This design was run with modified .lib files in place of the original ASAP7 PDK's. Gate delays, capacitances and power were changed (see the excerpt below), so these are not the results of the original ASAP7. The PDK's .lef, .gds and wire RC files are unchanged.

**src/rtl/pe_multicast_ctrl.sv**
```systemverilog
// Per-PE multicast controller: snoops the shared tagged ifmap bus, buffers items
// addressed to this PE (or broadcast) and hands them to the PE over a valid/ready port.
module pe_multicast_ctrl #(
   parameter int DATA_SIZE  = 8,
   parameter int DATA_NUM   = 1,
   parameter int ID_BIT     = 5,
   parameter int FIFO_DEPTH = 4,
   parameter int CNT_BIT    = 16
) (
   input  logic                          clk,
   input  logic                          rst,
   input  logic                          set_id,
   input  logic [ID_BIT-1:0]             id_in,
   input  logic [ID_BIT-1:0]             bus_tag,
   input  logic [DATA_NUM*DATA_SIZE-1:0] bus_data,
   input  logic                          bus_valid,
   output logic                          bus_ready,
   output logic [DATA_NUM*DATA_SIZE-1:0] pe_data,
   output logic                          pe_enable,
   input  logic                          pe_ready,
   output logic                          cfg_valid,
   output logic [CNT_BIT-1:0]            fwd_cnt
);

   localparam int W       = DATA_NUM * DATA_SIZE;
   localparam int PTR_BIT = $clog2(FIFO_DEPTH);

   typedef enum logic [0:0] {
      UNCONF = 1'b0,
      ACTIVE = 1'b1
   } state_t;

   state_t                state;
   state_t                state_next;
   logic [ID_BIT-1:0]     cfg_id;
   logic [W-1:0]          mem [FIFO_DEPTH];
   logic [PTR_BIT-1:0]    wr_ptr;
   logic [PTR_BIT-1:0]    rd_ptr;
   logic [PTR_BIT:0]      count;
   logic                  full;
   logic                  empty;
   logic                  match;
   logic                  push;
   logic                  pop;

   assign full      = (count == (PTR_BIT+1)'(FIFO_DEPTH));
   assign empty     = (count == {(PTR_BIT+1){1'b0}});
   assign cfg_valid = (state == ACTIVE);

   // Matching deliberately uses the registered ID, so a set_id cycle still sees the old one.
   assign match     = cfg_valid & ((bus_tag == cfg_id) | (bus_tag == {ID_BIT{1'b1}}));
   assign bus_ready = ~match | ~full;
   assign push      = bus_valid & match & ~full;
   assign pe_enable = ~empty;
   assign pop       = pe_enable & pe_ready;
   assign pe_data   = empty ? {W{1'b0}} : mem[rd_ptr];

   // State register.
   always_ff @(posedge clk or posedge rst) begin
      if (rst) begin
         state <= UNCONF;
      end else begin
         state <= state_next;
      end
   end

   // Next-state logic: once configured only reset leaves ACTIVE.
   always_comb begin
      state_next = state;
      case (state)
         UNCONF: begin
            if (set_id) begin
               state_next = ACTIVE;
            end else begin
               state_next = UNCONF;
            end
         end
         ACTIVE:  state_next = ACTIVE;
         default: state_next = UNCONF;
      endcase
   end

   // Programmed ID register.
   always_ff @(posedge clk or posedge rst) begin
      if (rst) begin
         cfg_id <= {ID_BIT{1'b0}};
      end else if (set_id) begin
         cfg_id <= id_in;
      end
   end

   // FIFO storage; cleared on reset so no stale payload survives.
   always_ff @(posedge clk or posedge rst) begin
      if (rst) begin
         for (int i = 0; i < FIFO_DEPTH; i++) begin
            mem[i] <= {W{1'b0}};
         end
      end else if (push) begin
         mem[wr_ptr] <= bus_data;
      end
   end

   // FIFO pointers and occupancy; the extra count bit separates full from empty.
   always_ff @(posedge clk or posedge rst) begin
      if (rst) begin
         wr_ptr <= {PTR_BIT{1'b0}};
         rd_ptr <= {PTR_BIT{1'b0}};
         count  <= {(PTR_BIT+1){1'b0}};
      end else begin
         if (push) begin
            wr_ptr <= wr_ptr + {{(PTR_BIT-1){1'b0}}, 1'b1};
         end
         if (pop) begin
            rd_ptr <= rd_ptr + {{(PTR_BIT-1){1'b0}}, 1'b1};
         end
         case ({push, pop})
            2'b10:   count <= count + {{PTR_BIT{1'b0}}, 1'b1};
            2'b01:   count <= count - {{PTR_BIT{1'b0}}, 1'b1};
            default: count <= count;
         endcase
      end
   end

   // Delivered-item counter; a simultaneous set_id clear beats the increment.
   always_ff @(posedge clk or posedge rst) begin
      if (rst) begin
         fwd_cnt <= {CNT_BIT{1'b0}};
      end else if (set_id) begin
         fwd_cnt <= {CNT_BIT{1'b0}};
      end else if (pop) begin
         fwd_cnt <= fwd_cnt + {{(CNT_BIT-1){1'b0}}, 1'b1};
      end
   end

endmodule

```
**config.mk**
```make
export PLATFORM = asap7
export DESIGN_NAME = pe_multicast_ctrl
export DESIGN_NICKNAME = d
export VERILOG_FILES = /design/src/rtl/pe_multicast_ctrl.sv
export SDC_FILE = /design/constraint.sdc
export NUM_CORES = 1
export LEC_CHECK = 0
export BUFFER_PORTS_ARGS = -buffer_cell BUFx3_ASAP7_75t_R
export CAP_MARGIN = 20
export CELL_PAD_IN_SITES_DETAIL_PLACEMENT = 0
export CELL_PAD_IN_SITES_GLOBAL_PLACEMENT = 1
export CORE_UTILIZATION = 45
export CORNER = TC
export DETAILED_ROUTE_END_ITERATION = 8
export PLACE_DENSITY_LB_ADDON = 0.1
export SLEW_MARGIN = 30
export SYNTH_ARGS = -nofsm -noshare
export SYNTH_HDL_FRONTEND = slang
export SYNTH_SLANG_ARGS = --single-unit
export TC_NLDM_LIB_FILES = /design/modified/asap7sc7p5t_AO_RVT_TT_nldm_211120.lib /design/modified/asap7sc7p5t_INVBUF_RVT_TT_nldm_220122.lib /design/modified/asap7sc7p5t_OA_RVT_TT_nldm_211120.lib /design/modified/asap7sc7p5t_SIMPLE_RVT_TT_nldm_211120.lib /design/modified/asap7sc7p5t_SEQ_RVT_TT_nldm_220123.lib
```
**constraint.sdc**
```tcl
# times in ps, capacitances in fF
create_clock -name clk -period 410 [get_ports clk]
set_input_delay 0 -clock clk [delete_from_list [all_inputs] [get_ports clk]]
set_output_delay 0 -clock clk [all_outputs]
set_load 2 [all_outputs]
```
**asap7_excerpts/config.mk**
```make
# Some lines of asap7/config.mk
# The design's config.mk overrides what is set with ?=.
export DONT_USE_CELLS          = *x1p*_ASAP7* *xp*_ASAP7*
export DONT_USE_CELLS          += SDF* ICG*
export MIN_ROUTING_LAYER       ?= M2
export MIN_CLK_ROUTING_LAYER   ?= M4
export MAX_ROUTING_LAYER       ?= M7
```
**asap7_excerpts/tech.lef**
```lef
# Some lines of asap7/lef/asap7_tech_1x_201209.lef
LAYER M1
  TYPE ROUTING ;
  DIRECTION VERTICAL ;
  PITCH 0.036 ;
  WIDTH 0.018 ;
END M1
LAYER M2
  TYPE ROUTING ;
  DIRECTION HORIZONTAL ;
  WIDTH 0.018 ;
  PITCH 0.045 0.036 ;
END M2
LAYER M3
  TYPE ROUTING ;
  DIRECTION VERTICAL ;
  PITCH 0.036 ;
  WIDTH 0.018 ;
END M3
LAYER M4
  TYPE ROUTING ;
  DIRECTION HORIZONTAL ;
  PITCH 0.048 ;
  WIDTH 0.024 ;
END M4
LAYER M5
  TYPE ROUTING ;
  DIRECTION VERTICAL ;
  PITCH 0.048 ;
  WIDTH 0.024 ;
END M5
LAYER M6
  TYPE ROUTING ;
  DIRECTION HORIZONTAL ;
  PITCH 0.064 ;
  WIDTH 0.032 ;
END M6
LAYER M7
  TYPE ROUTING ;
  DIRECTION VERTICAL ;
  PITCH 0.064 ;
  WIDTH 0.032 ;
  TYPE ROUTING ;
  DIRECTION VERTICAL ;
END M7
# Some lines of asap7/lef/asap7sc7p5t_28_R_1x_220121a.lef
SITE asap7sc7p5t
  CLASS CORE ;
  SIZE 0.054 BY 0.270 ;
END asap7sc7p5t
```
**asap7_excerpts/setRC.tcl**
```tcl
# Some lines of asap7/setRC.tcl
# kohm/um and fF/um, for estimates until the routed wires are extracted.
set_layer_rc -layer M2 -resistance 4.62311E-02 -capacitance 1.84542E-01
set_layer_rc -layer M3 -resistance 3.63251E-02 -capacitance 1.53955E-01
set_layer_rc -layer M4 -resistance 2.03083E-02 -capacitance 1.89434E-01
set_layer_rc -layer M5 -resistance 1.93005E-02 -capacitance 1.71593E-01
set_layer_rc -layer M6 -resistance 1.18619E-02 -capacitance 1.76146E-01
set_layer_rc -layer M7 -resistance 1.25311E-02 -capacitance 1.47030E-01
set_wire_rc -signal -resistance 3.23151E-02 -capacitance 1.73323E-01
set_wire_rc -clock -resistance 5.13971E-02 -capacitance 1.44549E-01
```
**asap7_excerpts/modified/cells.lib**
```liberty
/* Modified .lib (not the original ASAP7 values) */
/* Excerpt of the modified library that the flow read. It holds, for a selection of cell families,
   the type with the most instances after synthesis. Some cells of the worst setup path after layout
   are included. Delay tables are given for some arcs of that path, cut to the rows and columns near
   its slews and loads. Of an arc's conditions, only those that set its delay on the path are kept.
   Further tables are examples, with their first few index points only. All files have the units and
   conditions of the first. Everything else is left out. */
/* /design/modified/asap7sc7p5t_AO_RVT_TT_nldm_211120.lib (modified) */
library (asap7sc7p5t_AO_RVT_TT_nldm_211120) {
  delay_model : table_lookup;
  capacitive_load_unit (1,ff);
  leakage_power_unit : "1pW";
  time_unit : "1ps";
  voltage_unit : "1V";
  input_threshold_pct_fall : 50;
  input_threshold_pct_rise : 50;
  nom_voltage : 0.7;
  output_threshold_pct_fall : 50;
  output_threshold_pct_rise : 50;
  slew_lower_threshold_pct_fall : 10;
  slew_lower_threshold_pct_rise : 10;
  slew_upper_threshold_pct_fall : 90;
  slew_upper_threshold_pct_rise : 90;
  lu_table_template (delay_template_7x7_x1) {
    variable_1 : input_net_transition;
    variable_2 : total_output_net_capacitance;
  }
  cell (AO211x2_ASAP7_75t_R) {
    area : 0.23328;
    leakage_power () {
      value : 349.243;
    }
    pin (Y) {
      direction : output;
      function : "(A1 * A2) + (B) + (C)";
    }
    pin (A1) {
      direction : input;
      capacitance : 0.859419;
      rise_capacitance : 0.845239;
      fall_capacitance : 0.859419;
    }
    pin (A2) {
      direction : input;
      capacitance : 0.80977;
      rise_capacitance : 0.802553;
      fall_capacitance : 0.80977;
    }
    pin (B) {
      direction : input;
      capacitance : 0.779127;
      rise_capacitance : 0.766114;
      fall_capacitance : 0.779127;
    }
    pin (C) {
      direction : input;
      capacitance : 0.816876;
      rise_capacitance : 0.816876;
      fall_capacitance : 0.815144;
    }
  }
  cell (AO21x1_ASAP7_75t_R) {
    area : 0.08748;
    pin (Y) {
      direction : output;
      function : "(A1 * A2) + (B)";
      timing () {
        related_pin : "A2";
        timing_sense : positive_unate;
        timing_type : combinational;
        cell_fall (delay_template_7x7_x1) {
          index_1 ("40, 80");
          index_2 ("0.72, 1.44");
          values ( \
            "26.014, 28.9038", \
            "32.3238, 35.3109" \
          );
        }
      }
    }
    pin (A1) {
      direction : input;
      capacitance : 0.528224;
      rise_capacitance : 0.528224;
      fall_capacitance : 0.520105;
    }
    pin (A2) {
      direction : input;
      capacitance : 0.541519;
      rise_capacitance : 0.541519;
      fall_capacitance : 0.541129;
    }
    pin (B) {
      direction : input;
      capacitance : 0.5422;
      rise_capacitance : 0.536284;
      fall_capacitance : 0.5422;
    }
  }
}
/* /design/modified/asap7sc7p5t_INVBUF_RVT_TT_nldm_220122.lib (modified) */
library (asap7sc7p5t_INVBUF_RVT_TT_nldm_211120) {
  lu_table_template (delay_template_7x7_x1) {
    variable_1 : input_net_transition;
    variable_2 : total_output_net_capacitance;
  }
  cell (BUFx2_ASAP7_75t_R) {
    area : 0.0729;
    leakage_power () {
      value : 302.866;
    }
    pin (Y) {
      direction : output;
      function : "A";
      timing () {
        related_pin : "A";
        timing_sense : positive_unate;
        timing_type : combinational;
        cell_fall (delay_template_7x7_x1) {
          index_1 ("10, 20");
          index_2 ("1.44, 2.88, 5.76");
          values ( \
            "16.7281, 19.2765, 23.6451", \
            "19.7825, 22.2599, 26.5729" \
          );
        }
      }
    }
    pin (A) {
      direction : input;
      capacitance : 0.539622;
      rise_capacitance : 0.539622;
      fall_capacitance : 0.539572;
    }
  }
  cell (INVx1_ASAP7_75t_R) {
    area : 0.04374;
    leakage_power () {
      value : 59.3442;
    }
    pin (Y) {
      direction : output;
      function : "!A";
      timing () {
        related_pin : "A";
        timing_sense : negative_unate;
        timing_type : combinational;
        cell_rise (delay_template_7x7_x1) {
          index_1 ("5, 10, 20");
          index_2 ("0.72, 1.44");
          values ( \
            "7.59787, 10.8254", \
            "9.5693, 12.7775", \
            "12.7525, 16.7955" \
          );
        }
      }
    }
    pin (A) {
      direction : input;
      capacitance : 0.694319;
      rise_capacitance : 0.694319;
      fall_capacitance : 0.694005;
    }
  }
}
/* /design/modified/asap7sc7p5t_OA_RVT_TT_nldm_211120.lib (modified) */
library (asap7sc7p5t_OA_RVT_TT_nldm_211120) {
  lu_table_template (delay_template_7x7_x1) {
    variable_1 : input_net_transition;
    variable_2 : total_output_net_capacitance;
  }
  power_lut_template (power_template_7x7_x1) {
    variable_1 : input_transition_time;
    variable_2 : total_output_net_capacitance;
  }
  cell (OA21x2_ASAP7_75t_R) {
    area : 0.10206;
    leakage_power () {
      value : 298.741;
    }
    pin (Y) {
      direction : output;
      function : "(A1 * B) + (A2 * B)";
      timing () {
        related_pin : "A2";
        timing_sense : positive_unate;
        timing_type : combinational;
        cell_fall (delay_template_7x7_x1) {
          index_1 ("40, 80");
          index_2 ("1.44, 2.88, 5.76");
          values ( \
            "44.2238, 48.7171, 56.1537", \
            "55.3785, 60.1484, 67.8465" \
          );
        }
      }
      internal_power () {
        related_pin : "B";
        when : "(!A1 * A2)";
        rise_power (power_template_7x7_x1) {
          index_1 ("5, 10");
          index_2 ("1.44, 2.88, 5.76");
          values ( \
            "0.137306, 0.143941, 0.150673", \
            "0.134378, 0.140814, 0.147718" \
          );
        }
      }
    }
    pin (A1) {
      direction : input;
      capacitance : 0.615699;
      rise_capacitance : 0.607331;
      fall_capacitance : 0.615699;
    }
    pin (A2) {
      direction : input;
      capacitance : 0.649229;
      rise_capacitance : 0.648156;
      fall_capacitance : 0.649229;
    }
    pin (B) {
      direction : input;
      capacitance : 0.635646;
      rise_capacitance : 0.635646;
      fall_capacitance : 0.627273;
    }
  }
}
/* /design/modified/asap7sc7p5t_SIMPLE_RVT_TT_nldm_211120.lib (modified) */
library (asap7sc7p5t_SIMPLE_RVT_TT_nldm_211120) {
  lu_table_template (delay_template_7x7_x1) {
    variable_1 : input_net_transition;
    variable_2 : total_output_net_capacitance;
  }
  power_lut_template (power_template_7x7_x1) {
    variable_1 : input_transition_time;
    variable_2 : total_output_net_capacitance;
  }
  cell (AND2x2_ASAP7_75t_R) {
    area : 0.08748;
    leakage_power () {
      value : 235.164;
    }
    pin (Y) {
      direction : output;
      function : "(A * B)";
      timing () {
        related_pin : "A";
        timing_sense : positive_unate;
        timing_type : combinational;
        cell_rise (delay_template_7x7_x1) {
          index_1 ("5, 10, 20");
          index_2 ("1.44, 2.88, 5.76");
          values ( \
            "18.2481, 21.613, 27.4593", \
            "19.3856, 22.7404, 28.6091", \
            "21.5535, 24.9025, 30.7563" \
          );
        }
      }
    }
    pin (A) {
      direction : input;
      capacitance : 0.512326;
      rise_capacitance : 0.512326;
      fall_capacitance : 0.498309;
    }
    pin (B) {
      direction : input;
      capacitance : 0.557901;
      rise_capacitance : 0.557586;
      fall_capacitance : 0.557901;
    }
  }
  cell (NAND2x1_ASAP7_75t_R) {
    area : 0.08748;
    leakage_power () {
      value : 169.698;
    }
    pin (Y) {
      direction : output;
      function : "(!A) + (!B)";
      timing () {
        related_pin : "A";
        timing_sense : negative_unate;
        timing_type : combinational;
        cell_rise (delay_template_7x7_x1) {
          index_1 ("5, 10, 20");
          index_2 ("0.72, 1.44, 2.88");
          values ( \
            "13.1789, 16.9435, 24.286", \
            "15.3575, 19.2456, 26.5636", \
            "20.0034, 23.8182, 31.2269" \
          );
        }
      }
      internal_power () {
        related_pin : "B";
        rise_power (power_template_7x7_x1) {
          index_1 ("5, 10, 20");
          index_2 ("0.72, 1.44");
          values ( \
            "0.114398, 0.118949", \
            "0.109898, 0.113463", \
            "0.105445, 0.108158" \
          );
        }
      }
    }
    pin (A) {
      direction : input;
      capacitance : 1.27734;
      rise_capacitance : 1.27734;
      fall_capacitance : 1.23062;
    }
    pin (B) {
      direction : input;
      capacitance : 1.27753;
      rise_capacitance : 1.27561;
      fall_capacitance : 1.27753;
    }
  }
  cell (NOR2x1_ASAP7_75t_R) {
    area : 0.08748;
    leakage_power () {
      value : 120.632;
    }
    pin (Y) {
      direction : output;
      function : "(!A * !B)";
      timing () {
        related_pin : "A";
        timing_sense : negative_unate;
        timing_type : combinational;
        cell_rise (delay_template_7x7_x1) {
          index_1 ("5, 10");
          index_2 ("0.72, 1.44");
          values ( \
            "11.0154, 14.3454", \
            "12.8, 16.1562" \
          );
        }
      }
    }
    pin (A) {
      direction : input;
      capacitance : 1.05143;
      rise_capacitance : 1.01193;
      fall_capacitance : 1.05143;
    }
    pin (B) {
      direction : input;
      capacitance : 1.06804;
      rise_capacitance : 1.06804;
      fall_capacitance : 1.06545;
    }
  }
  cell (OR3x1_ASAP7_75t_R) {
    area : 0.08748;
    leakage_power () {
      value : 172.876;
    }
    pin (Y) {
      direction : output;
      function : "(A) + (B) + (C)";
      timing () {
        related_pin : "C";
        timing_sense : positive_unate;
        timing_type : combinational;
        cell_fall (delay_template_7x7_x1) {
          index_1 ("10, 20");
          index_2 ("5.76, 11.52, 23.04");
          values ( \
            "60.6155, 84.3432, 130.791", \
            "63.2101, 86.9376, 133.374" \
          );
        }
      }
    }
    pin (A) {
      direction : input;
      capacitance : 0.544188;
      rise_capacitance : 0.544188;
      fall_capacitance : 0.542259;
    }
    pin (B) {
      direction : input;
      capacitance : 0.508817;
      rise_capacitance : 0.498404;
      fall_capacitance : 0.508817;
    }
    pin (C) {
      direction : input;
      capacitance : 0.50908;
      rise_capacitance : 0.497695;
      fall_capacitance : 0.50908;
    }
  }
  cell (OR5x1_ASAP7_75t_R) {
    area : 0.11664;
    pin (Y) {
      direction : output;
      function : "(A) + (B) + (C) + (D) + (E)";
      timing () {
        related_pin : "E";
        timing_sense : positive_unate;
        timing_type : combinational;
        cell_fall (delay_template_7x7_x1) {
          index_1 ("10, 20");
          index_2 ("2.88, 5.76, 11.52");
          values ( \
            "72.3378, 87.0456, 112.481", \
            "74.6738, 89.3793, 114.838" \
          );
        }
      }
    }
    pin (A) {
      direction : input;
      capacitance : 0.475328;
      rise_capacitance : 0.475328;
      fall_capacitance : 0.474073;
    }
    pin (B) {
      direction : input;
      capacitance : 0.432094;
      rise_capacitance : 0.421504;
      fall_capacitance : 0.432094;
    }
    pin (C) {
      direction : input;
      capacitance : 0.430566;
      rise_capacitance : 0.419672;
      fall_capacitance : 0.430566;
    }
    pin (D) {
      direction : input;
      capacitance : 0.431145;
      rise_capacitance : 0.420478;
      fall_capacitance : 0.431145;
    }
    pin (E) {
      direction : input;
      capacitance : 0.465468;
      rise_capacitance : 0.454028;
      fall_capacitance : 0.465468;
    }
  }
  cell (TIEHIx1_ASAP7_75t_R) {
    area : 0.04374;
    leakage_power () {
      value : 1.28018;
    }
    pin (H) {
      direction : output;
      function : "1";
    }
  }
  cell (XNOR2x1_ASAP7_75t_R) {
    area : 0.17496;
    pin (Y) {
      direction : output;
      function : "(A * B) + (!A * !B)";
      timing () {
        related_pin : "A";
        timing_sense : positive_unate;
        timing_type : combinational;
        when : "B";
        cell_fall (delay_template_7x7_x1) {
          index_1 ("40, 80, 160");
          index_2 ("0.72, 1.44, 2.88");
          values ( \
            "35.2568, 38.1243, 43.5421", \
            "44.4931, 47.6357, 53.2641", \
            "57.0072, 60.4635, 66.3508" \
          );
        }
      }
    }
    pin (A) {
      direction : input;
      capacitance : 1.91465;
      rise_capacitance : 1.87281;
      fall_capacitance : 1.91465;
    }
    pin (B) {
      direction : input;
      capacitance : 1.9106;
      rise_capacitance : 1.89685;
      fall_capacitance : 1.9106;
    }
  }
  cell (XNOR2x2_ASAP7_75t_R) {
    area : 0.16038;
    leakage_power () {
      value : 447.055;
    }
    pin (Y) {
      direction : output;
      function : "(A * B) + (!A * !B)";
    }
    pin (A) {
      direction : input;
      capacitance : 1.22555;
      rise_capacitance : 1.22018;
      fall_capacitance : 1.22555;
    }
    pin (B) {
      direction : input;
      capacitance : 1.18484;
      rise_capacitance : 1.18484;
      fall_capacitance : 1.05307;
    }
  }
}
/* /design/modified/asap7sc7p5t_SEQ_RVT_TT_nldm_220123.lib (modified) */
library (asap7sc7p5t_SEQ_RVT_TT_nldm_220123) {
  lu_table_template (delay_template_7x7) {
    variable_1 : input_net_transition;
    variable_2 : total_output_net_capacitance;
  }
  power_lut_template (passive_power_template_7x1) {
    variable_1 : input_transition_time;
  }
  cell (DFFASRHQNx1_ASAP7_75t_R) {
    area : 0.37908;
    leakage_power () {
      value : 588.652;
    }
    pin (QN) {
      direction : output;
      function : "IQN";
      timing () {
        related_pin : "CLK";
        timing_sense : non_unate;
        timing_type : rising_edge;
        cell_fall (delay_template_7x7) {
          index_1 ("10, 20, 40");
          index_2 ("2.88, 5.76, 11.52");
          values ( \
            "84.1134, 100.497, 126.873", \
            "88.2136, 104.6, 130.978", \
            "95.1282, 111.519, 137.916" \
          );
        }
      }
    }
    pin (CLK) {
      direction : input;
      capacitance : 0.50456;
      rise_capacitance : 0.50456;
      fall_capacitance : 0.502595;
      internal_power () {
        when : "(!D * !RESETN * !SETN * !QN)";
        rise_power (passive_power_template_7x1) {
          index_1 ("5, 10");
          values ( \
            "0.269684, 0.266749" \
          );
        }
      }
    }
    pin (D) {
      direction : input;
      capacitance : 0.61223;
      rise_capacitance : 0.61223;
      fall_capacitance : 0.609043;
    }
    pin (RESETN) {
      direction : input;
      capacitance : 0.806371;
      rise_capacitance : 0.806371;
      fall_capacitance : 0.803683;
    }
    pin (SETN) {
      direction : input;
      capacitance : 1.1766;
      rise_capacitance : 1.17419;
      fall_capacitance : 1.1766;
    }
    ff (IQN,IQNN) {
      clear : "!SETN";
      clocked_on : "CLK";
      next_state : "!D";
      preset : "!RESETN";
    }
  }
}
```
(results with the modified .lib)
After elaboration in Yosys (flattened, before gate mapping)
Cells that the tools add are included.
{"block": "word_totals", "reg_bits": 61, "latchBits": 0, "ramBits": 0, "rom_bits": 0, "wordCells": 51, "n_memories": 0}
{"block": "op_classes", "addsub": 5, "n_mul": 0, "div": 0, "order_cmp": 3, "n_eq_ne": 5, "shifts": 0, "mux": 12, "bitwise": 12, "reduce_logical": 4}
{"operator": "32-bit bitwise mux", "n": 1}
{"operator": "16-bit two-way mux", "n": 2}
{"operator": "8-bit two-way mux", "n": 4}
{"operator": "16-bit by 1-bit adder with 16-bit output (second input constant)", "n": 1}
{"operator": "8-bit binary-select mux with 2-bit select", "n": 1}
{"operator": "8-bit demux with 2-bit select", "n": 1}
{"operator": "3-bit >= comparator (second input constant)", "n": 2}
{"operator": "2-bit inverter with 3-bit output", "n": 2}
{"operator": "3-bit one-hot mux with 2 select lines", "n": 1}
{"operator": "5-bit equality test", "n": 1}
{"operator": "5-bit equality test (second input constant)", "n": 1}
{"operator": "2-bit by 1-bit adder with 2-bit output (second input constant)", "n": 2}
{"operator": "1-bit AND", "n": 4}
{"operator": "1-bit inverter", "n": 4}
{"operator": "2-bit nonzero test", "n": 2}
{"operator": "3-bit by 1-bit adder with 3-bit output (second input constant)", "n": 1}
{"operator": "3-bit equality test (second input constant)", "n": 1}
{"operator": "3-bit logical NOT", "n": 1}
{"operator": "3-bit by 1-bit < comparator with 1-bit output (second input constant)", "n": 1}
{"operator": "3-bit by 1-bit subtractor with 3-bit output (second input constant)", "n": 1}
{"operator": "2-bit by 1-bit equality test with 1-bit output (second input constant)", "n": 1}
{"operator": "2-bit equality test (second input constant)", "n": 1}
{"operator": "1-bit bitwise OR", "n": 2}
{"operator": "1-bit one-hot mux with 2 select lines", "n": 1}
{"operator": "other kinds (2)", "n": 2}

Depth between registers and ports, before layout
{"block": "logic_depth", "ltp_word": 7, "ltp_mapped": 8, "mapped_depth_nobuf": 5}

Least setup slack after synthesis
Ideal clock, no wire load.
{"block": "synth_timing", "path_type": "register to register", "from": "register count[0]", "to": "register fwd_cnt[15]", "setup_time_ps": 23.6, "arrival_time_ps": 326.8, "t_required_ps": 386.4, "setup_slack_ps": 59.6, "stages_incl_launch_ff": 7, "path_cell_list": "DFFASRHQNx1 AND3x2 OR4x1 BUFx2 OR5x1 OAI21x1 AND3x2"}
{"block": "synth_between", "elab_chain_len": 4}
{"item": "start, declared", "line": "39", "text": "logic [PTR_BIT:0] count;"}
{"item": "start signal, assigned", "line": "108", "text": "count <= {(PTR_BIT+1){1'b0}};"}
{"item": "start signal, assigned", "line": "117", "text": "2'b10: count <= count + {{PTR_BIT{1'b0}}, 1'b1};"}
{"item": "start signal, assigned", "line": "118", "text": "2'b01: count <= count - {{PTR_BIT{1'b0}}, 1'b1};"}
{"item": "3-bit logical NOT", "line": "47", "text": "assign empty = (count == {(PTR_BIT+1){1'b0}});"}
{"item": "1-bit inverter", "line": "54", "text": "assign pe_enable = ~empty;"}
{"item": "1-bit AND", "line": "55", "text": "assign pop = pe_enable & pe_ready;"}
{"item": "2-bit nonzero test (no line)"}
{"item": "end signal, assigned", "line": "127", "text": "fwd_cnt <= {CNT_BIT{1'b0}};"}
{"item": "end signal, assigned", "line": "129", "text": "fwd_cnt <= {CNT_BIT{1'b0}};"}
{"item": "end signal, assigned", "line": "131", "text": "fwd_cnt <= fwd_cnt + {{(CNT_BIT-1){1'b0}}, 1'b1};"}
{"item": "end, declared", "line": "22", "text": "output logic [CNT_BIT-1:0] fwd_cnt"}
Every way passes these cells.
A chain may end at the register's enable or synchronous reset.

Worst setup path in the final report
{"block": "layout_timing", "from": "register cfg_id[2]", "to": "register mem[9] (netlist bit)"}
{"block": "layout_between", "elab_chain_len": 5}
{"item": "start, declared", "line": "35", "text": "logic [ID_BIT-1:0] cfg_id;"}
{"item": "start signal, assigned", "line": "86", "text": "cfg_id <= {ID_BIT{1'b0}};"}
{"item": "start signal, assigned", "line": "88", "text": "cfg_id <= id_in;"}
{"item": "5-bit equality test", "line": "51", "text": "assign match = cfg_valid & ((bus_tag == cfg_id) | (bus_tag == {ID_BIT{1'b1}}));"}
{"item": "1-bit bitwise OR", "line": "51"}
{"item": "1-bit AND", "line": "51"}
{"item": "1-bit AND (2 in a row)", "line": "53", "text": "assign push = bus_valid & match & ~full;"}
{"item": "end signal, assigned by index", "line": "96", "text": "mem[i] <= {W{1'b0}};"}
{"item": "end signal, assigned by index", "line": "99", "text": "mem[wr_ptr] <= bus_data;"}
{"item": "end, declared", "line": "36", "text": "logic [W-1:0] mem [FIFO_DEPTH];"}
Every way passes these cells.

Use of the excerpt's cells after synthesis
{"cell": "DFFASRHQNx1", "n": 61, "area_um2": 23.124}
{"cell": "NAND2x1", "n": 58, "area_um2": 5.074}
{"cell": "OA21x2", "n": 46, "area_um2": 4.695}
{"cell": "INVx1", "n": 43, "area_um2": 1.881}
{"cell": "XNOR2x2", "n": 12, "area_um2": 1.925}
{"cell": "BUFx2", "n": 12, "area_um2": 0.875}
{"cell": "AND2x2", "n": 11, "area_um2": 0.962}
{"cell": "XNOR2x1", "n": 6, "area_um2": 1.050}
{"cell": "OR3x1", "n": 6, "area_um2": 0.525}
{"cell": "AO211x2", "n": 5, "area_um2": 1.166}
{"cell": "OR5x1", "n": 4, "area_um2": 0.467}
{"cell": "AO21x1", "n": 2, "area_um2": 0.175}
{"cell": "NOR2x1", "n": 1, "area_um2": 0.087}
{"cell": "TIEHIx1", "n": 1, "area_um2": 0.044}
{"cell": "types not in the excerpt (13)", "n": 55, "area_um2": 5.934}
{"cell": "all cells", "n": 323, "area_um2": 47.983}

Slew, load and delay along the final worst setup path
Extracted parasitics: loads include the wires, and delays are computed at the effective capacitance, not at the whole load.
{"block": "layout_path_start", "path_type": "register to register", "launch_clk_at_ps": 50.4}
{"cell": "DFFASRHQNx1", "arc": "CLK -> QN", "edge_in_out": "rise -> fall", "input_wire_delay_ps": 0.0, "input_transition_ps": 25.8, "load_fF": 3.30, "cell_delay_ps": 92.5}
{"cell": "XNOR2x1", "arc": "A -> Y", "edge_in_out": "fall -> fall", "input_wire_delay_ps": 0.3, "input_transition_ps": 50.8, "load_fF": 0.61, "cell_delay_ps": 37.3}
{"cell": "OR5x1", "arc": "E -> Y", "edge_in_out": "fall -> fall", "input_wire_delay_ps": 0.1, "input_transition_ps": 18.2, "load_fF": 5.65, "cell_delay_ps": 88.2}
{"cell": "AO21x1", "arc": "A2 -> Y", "edge_in_out": "fall -> fall", "input_wire_delay_ps": 0.5, "input_transition_ps": 63.6, "load_fF": 1.28, "cell_delay_ps": 32.0}
{"cell": "OR3x1", "arc": "C -> Y", "edge_in_out": "fall -> fall", "input_wire_delay_ps": 0.1, "input_transition_ps": 13.6, "load_fF": 7.14, "cell_delay_ps": 66.8}
{"cell": "OA21x2", "arc": "A2 -> Y", "edge_in_out": "fall -> fall", "input_wire_delay_ps": 0.7, "input_transition_ps": 71.5, "load_fF": 0.75, "cell_delay_ps": 50.7}
{"cell": "BUFx2", "arc": "A -> Y", "edge_in_out": "fall -> fall", "input_wire_delay_ps": 0.1, "input_transition_ps": 14.2, "load_fF": 0.76, "cell_delay_ps": 16.8}
{"block": "layout_path_end", "arrival_time_ps": 436.4, "t_required_ps": 458.8, "setup_slack_ps": 22.4}

(results with the modified .lib)
==> results by group <==
Run status
  • Run status: finished, final reports clean

Yosys
  • Netlist area before placement: 47.98 sq um
  • Area fraction of the dominant cell type after synthesis: 0.4819
  • Count leader, synth: DFFASRHQNx1_ASAP7_75t_R
  • Library cell occupying the most area in the post-synthesis netlist: DFFASRHQNx1_ASAP7_75t_R
  • Fraction of the yosys area taken by sequential cells: 0.4819
  • Most used DFF post-synth: DFFASRHQNx1_ASAP7_75t_R
  • Post-Synthesis Mean Instance Area: 0.1486 sq um
  • Most area-consuming cells after synthesis: DFFASRHQNx1_ASAP7_75t_R (48%), NAND2x1_ASAP7_75t_R (11%), OA21x2_ASAP7_75t_R (9.8%)
  • Yosys warning total: 1
  • Proportion of register bits with asynchronous set or reset after synthesis: 1.000
  • Register bit count reported by yosys: between 60 and 70
  • Number of distinct standard cells referenced by the synthesized netlist: 27
  • Most frequent cells after synthesis: DFFASRHQNx1_ASAP7_75t_R (61), NAND2x1_ASAP7_75t_R (58), OA21x2_ASAP7_75t_R (46)
  • Post-synthesis cell count: 323

Drt
  • Routed length on M4: 79 um
  • M3 WL post-DR: 441 um
  • Number of vias in the routed layout: between 3,000 and 4,000
  • Antenna Nets Post-Route: 0
  • Post-DR wirelength/cell: roughly 1.6 um
  • Total wire length: 906 um
  • Remaining routing DRC violations: 0
  • Max layer used: M5
  • Average vias per placed instance: around 6
  • M2 wire length: 351 um
  • Iteration count of the initial detailed-routing pass: 4
  • Starting DRT DRC Count: 81

Timing
  • Max Transition Viols Final: 0
  • Unrepaired setup endpoints after global routing: no
  • Measured slew at the worst slew-check pin: roughly 200 ps
  • Count of endpoints failing hold in the final timing report: 0
  • Total negative setup slack: 0 ps
  • Worst setup skew after layout: ~4.6 ps
  • Hold Slack: between 5 and 6 ps
  • Rel. slew slack: 0.3764
  • Maximum frequency from static timing analysis: 2580 MHz
  • Final worst path period need: a little under 400 ps
  • Setup-failing EPs final: 0
  • Tcrit/Tclk final: 0.9453

GRT
  • First-pass GRT wire length: 1525 um
  • Pin count of the biggest net entering global routing: 39
  • Vias in the first global route: roughly 3,300
  • Overall routing resource usage: 0.07798
  • Global route overflow: 0

Critical path
  • Element type at the critical path end: flop
  • Setup slack of the most critical reg-to-reg path: around 22 ps
  • Critical path's slowest cell: DFFASRHQNx1_ASAP7_75t_R
  • Ordered list of cells on the worst path: XNOR2x1 -> OR5x1 -> AO21x1 -> OR3x1 -> OA21x2 -> BUFx2
  • Type of the worst setup path: flop to flop
  • Worst path max stage delay: between 90 and 100 ps
  • Category of the worst setup path launch point: flop
  • Worst path required time: 459 ps
  • Data arrival at the endpoint of the critical path: around 440 ps
  • Worst-path fanout max: 8

Die
  • Initial cell density of the core: 0.4681
  • Horizontal die dimension: 12.33 um
  • Rows: 37
  • Core Area: a little over 100 sq um
  • Chip height: around 12 um
  • Die area: around 150 sq um
  • I/O pins: 50

Worst hold path
  • Hold/Removal Path Class: input pin to asynchronous set/reset pin

Placement
  • Post-detail-place hpwl: between 500 and 600 um
  • Number of buffers inserted by port buffering: 49
  • Final weighted congestion in routability-driven placement: 0.5253
  • Cell area after placement: around 56 sq um

Clocking
  • Inserted Clock Buffers: 9
  • Clock insertion delay at the later pin of the skew report: 51 ps
  • H-tree levels: 3
  • Root buffer selected by CTS: BUFx2_ASAP7_75t_R
  • CTS Buffer Depth: 2
  • Buffers inserted during post-CTS setup optimization: 0
  • Clock slew at reported path FFs: 28 ps
  • Clock tree sinks: 61
  • Clock tree from TritonCTS: done

Layout
  • Number of nets at the end of the flow: between 500 and 600
  • Final Core Density: 0.5979
  • Diodes inserted: 0
  • Layout filler cell count: about 610
  • Synthesis-to-finish area growth: 27.71%
  • Ratio of cells with drive above 1 in the final layout: 0.4601
  • Finished layout cell area: 61.28 sq um

Pwr
  • Cell leakage power: 0.09029 uW
  • Worst IR Drop VDD: 0.004674 V
  • Power density cells: 10,440 nW/um^2

Job
  • Number of maximum-capacitance constraint violations: 0
## cell usage in the layout (no fill, tap or decap), types with 2 or more instances in the layout
master                   count
DFFASRHQNx1_ASAP7_75t_R     61
OR2x2_ASAP7_75t_R            4
AO21x1_ASAP7_75t_R           2
BUFx4f_ASAP7_75t_R           2
INVx1_ASAP7_75t_R           42
AND2x2_ASAP7_75t_R          11
AO211x2_ASAP7_75t_R          5
INVx2_ASAP7_75t_R            4
AND3x2_ASAP7_75t_R           2
TIEHIx1_ASAP7_75t_R         61
OR5x1_ASAP7_75t_R            4
OAI21x1_ASAP7_75t_R          9
OA211x2_ASAP7_75t_R         18
XNOR2x2_ASAP7_75t_R         12
XNOR2x1_ASAP7_75t_R          6
BUFx3_ASAP7_75t_R           59
NAND2x1_ASAP7_75t_R         58
AND3x1_ASAP7_75t_R           7
OR4x1_ASAP7_75t_R            4
OA21x2_ASAP7_75t_R          46
OR3x1_ASAP7_75t_R            6
BUFx2_ASAP7_75t_R           59
## flip-flops by register name, indices dropped and copies added (netlist names)
signal,count
mem,32
fwd_cnt,16
cfg_id,5
count,3
rd_ptr,2
wr_ptr,2
cfg_valid,1
## critical path, delay by kind of cell (launching register included)
| family | cells | cell delay, ps |
|---|---|---|
| buffers and inverters | 1 | 17 |
| and+or+nand+nor | 2 | 155 |
| AOI/OAI and AO/OA | 2 | 83 |
| xor gates and xnor gates | 1 | 37 |
| DFF | 1 | 92 |
## cells by family (layout without fill, tap and decap cells)
logic type | count (synthesis) | in the layout | synth area share
simple gates | 100 | 100 | 0.1878
compound gates | 82 | 82 | 0.1978
flops | 61 | 61 | 0.4819
buf+inv | 61 | 167 | 0.06958
xor+xnor | 18 | 18 | 0.06199
other cells | 1 | 61 | 0.0009116
## report_power, final
group          internal (uW)  switching, uW  total, uW
clock network           21.5           68.1       89.6
logic                    136            141        278
registers                225           47.3        273
## stage by stage
stage	total power, uW	worst slack (ps)	cells
floorplan	493.1	59.61	383
global placement	544.6	43.99	498
detailed placement	546.1	41.43	498
CTS	644.2	23.14	563
global route	668.8	13.76	563
finish	639.9	22.44	563
## timing repair
| item | in CTS | in global routing |
|---|---|---|
| gates resized for setup | 0 | 0 |
| hold buffers | 49 | 0 |
| endpoints found under the hold margin | 74 | 0 |
## per-layer routing
layer / GRT usage / vias up
M7: 0 / -
M2: 0.1693 / 1851
M4: 0.02803 / 33
M1: - / 1309
M5: 0.03034 / 0
M3: 0.1566 / 169
M6: 0 / 0
## area by class of cell
cell class                      instances  area, sq um  share of cell area
Clock buffer                           12       0.9623             0.01570
Clock inverter                          4       0.2624            0.004283
Inverter                               43        1.895             0.03093
Multi-Input combinational cell        200        21.48              0.3505
Sequential cell                        61        23.12              0.3774
Tap cell                               74        2.158             0.03521
Tie cell                               61        2.668             0.04354
Timing Repair Buffer                  108        8.733              0.1425
## path summary, 6_finish.rpt
check / from / endpoint / cells after the start
worst max-delay path: cfg_id[2]$_DFFE_PP0P_ / mem[9]$_DFFE_PP0P_ / 6
worst min-delay path: rst / fwd_cnt[15]$_DFFE_PP0P_ / 4
worst max register to register: cfg_id[2]$_DFFE_PP0P_ / mem[9]$_DFFE_PP0P_ / 6
worst min register to register: cfg_valid$_DFF_PP0_ / cfg_valid$_DFF_PP0_ / 1
max in group asynchronous: rst / mem[22]$_DFFE_PP0P_ / 5
min in group clk: id_in[1] / cfg_id[1]$_DFFE_PP0P_ / 5
Note: power is estimated with default switching activity, not from simulation.
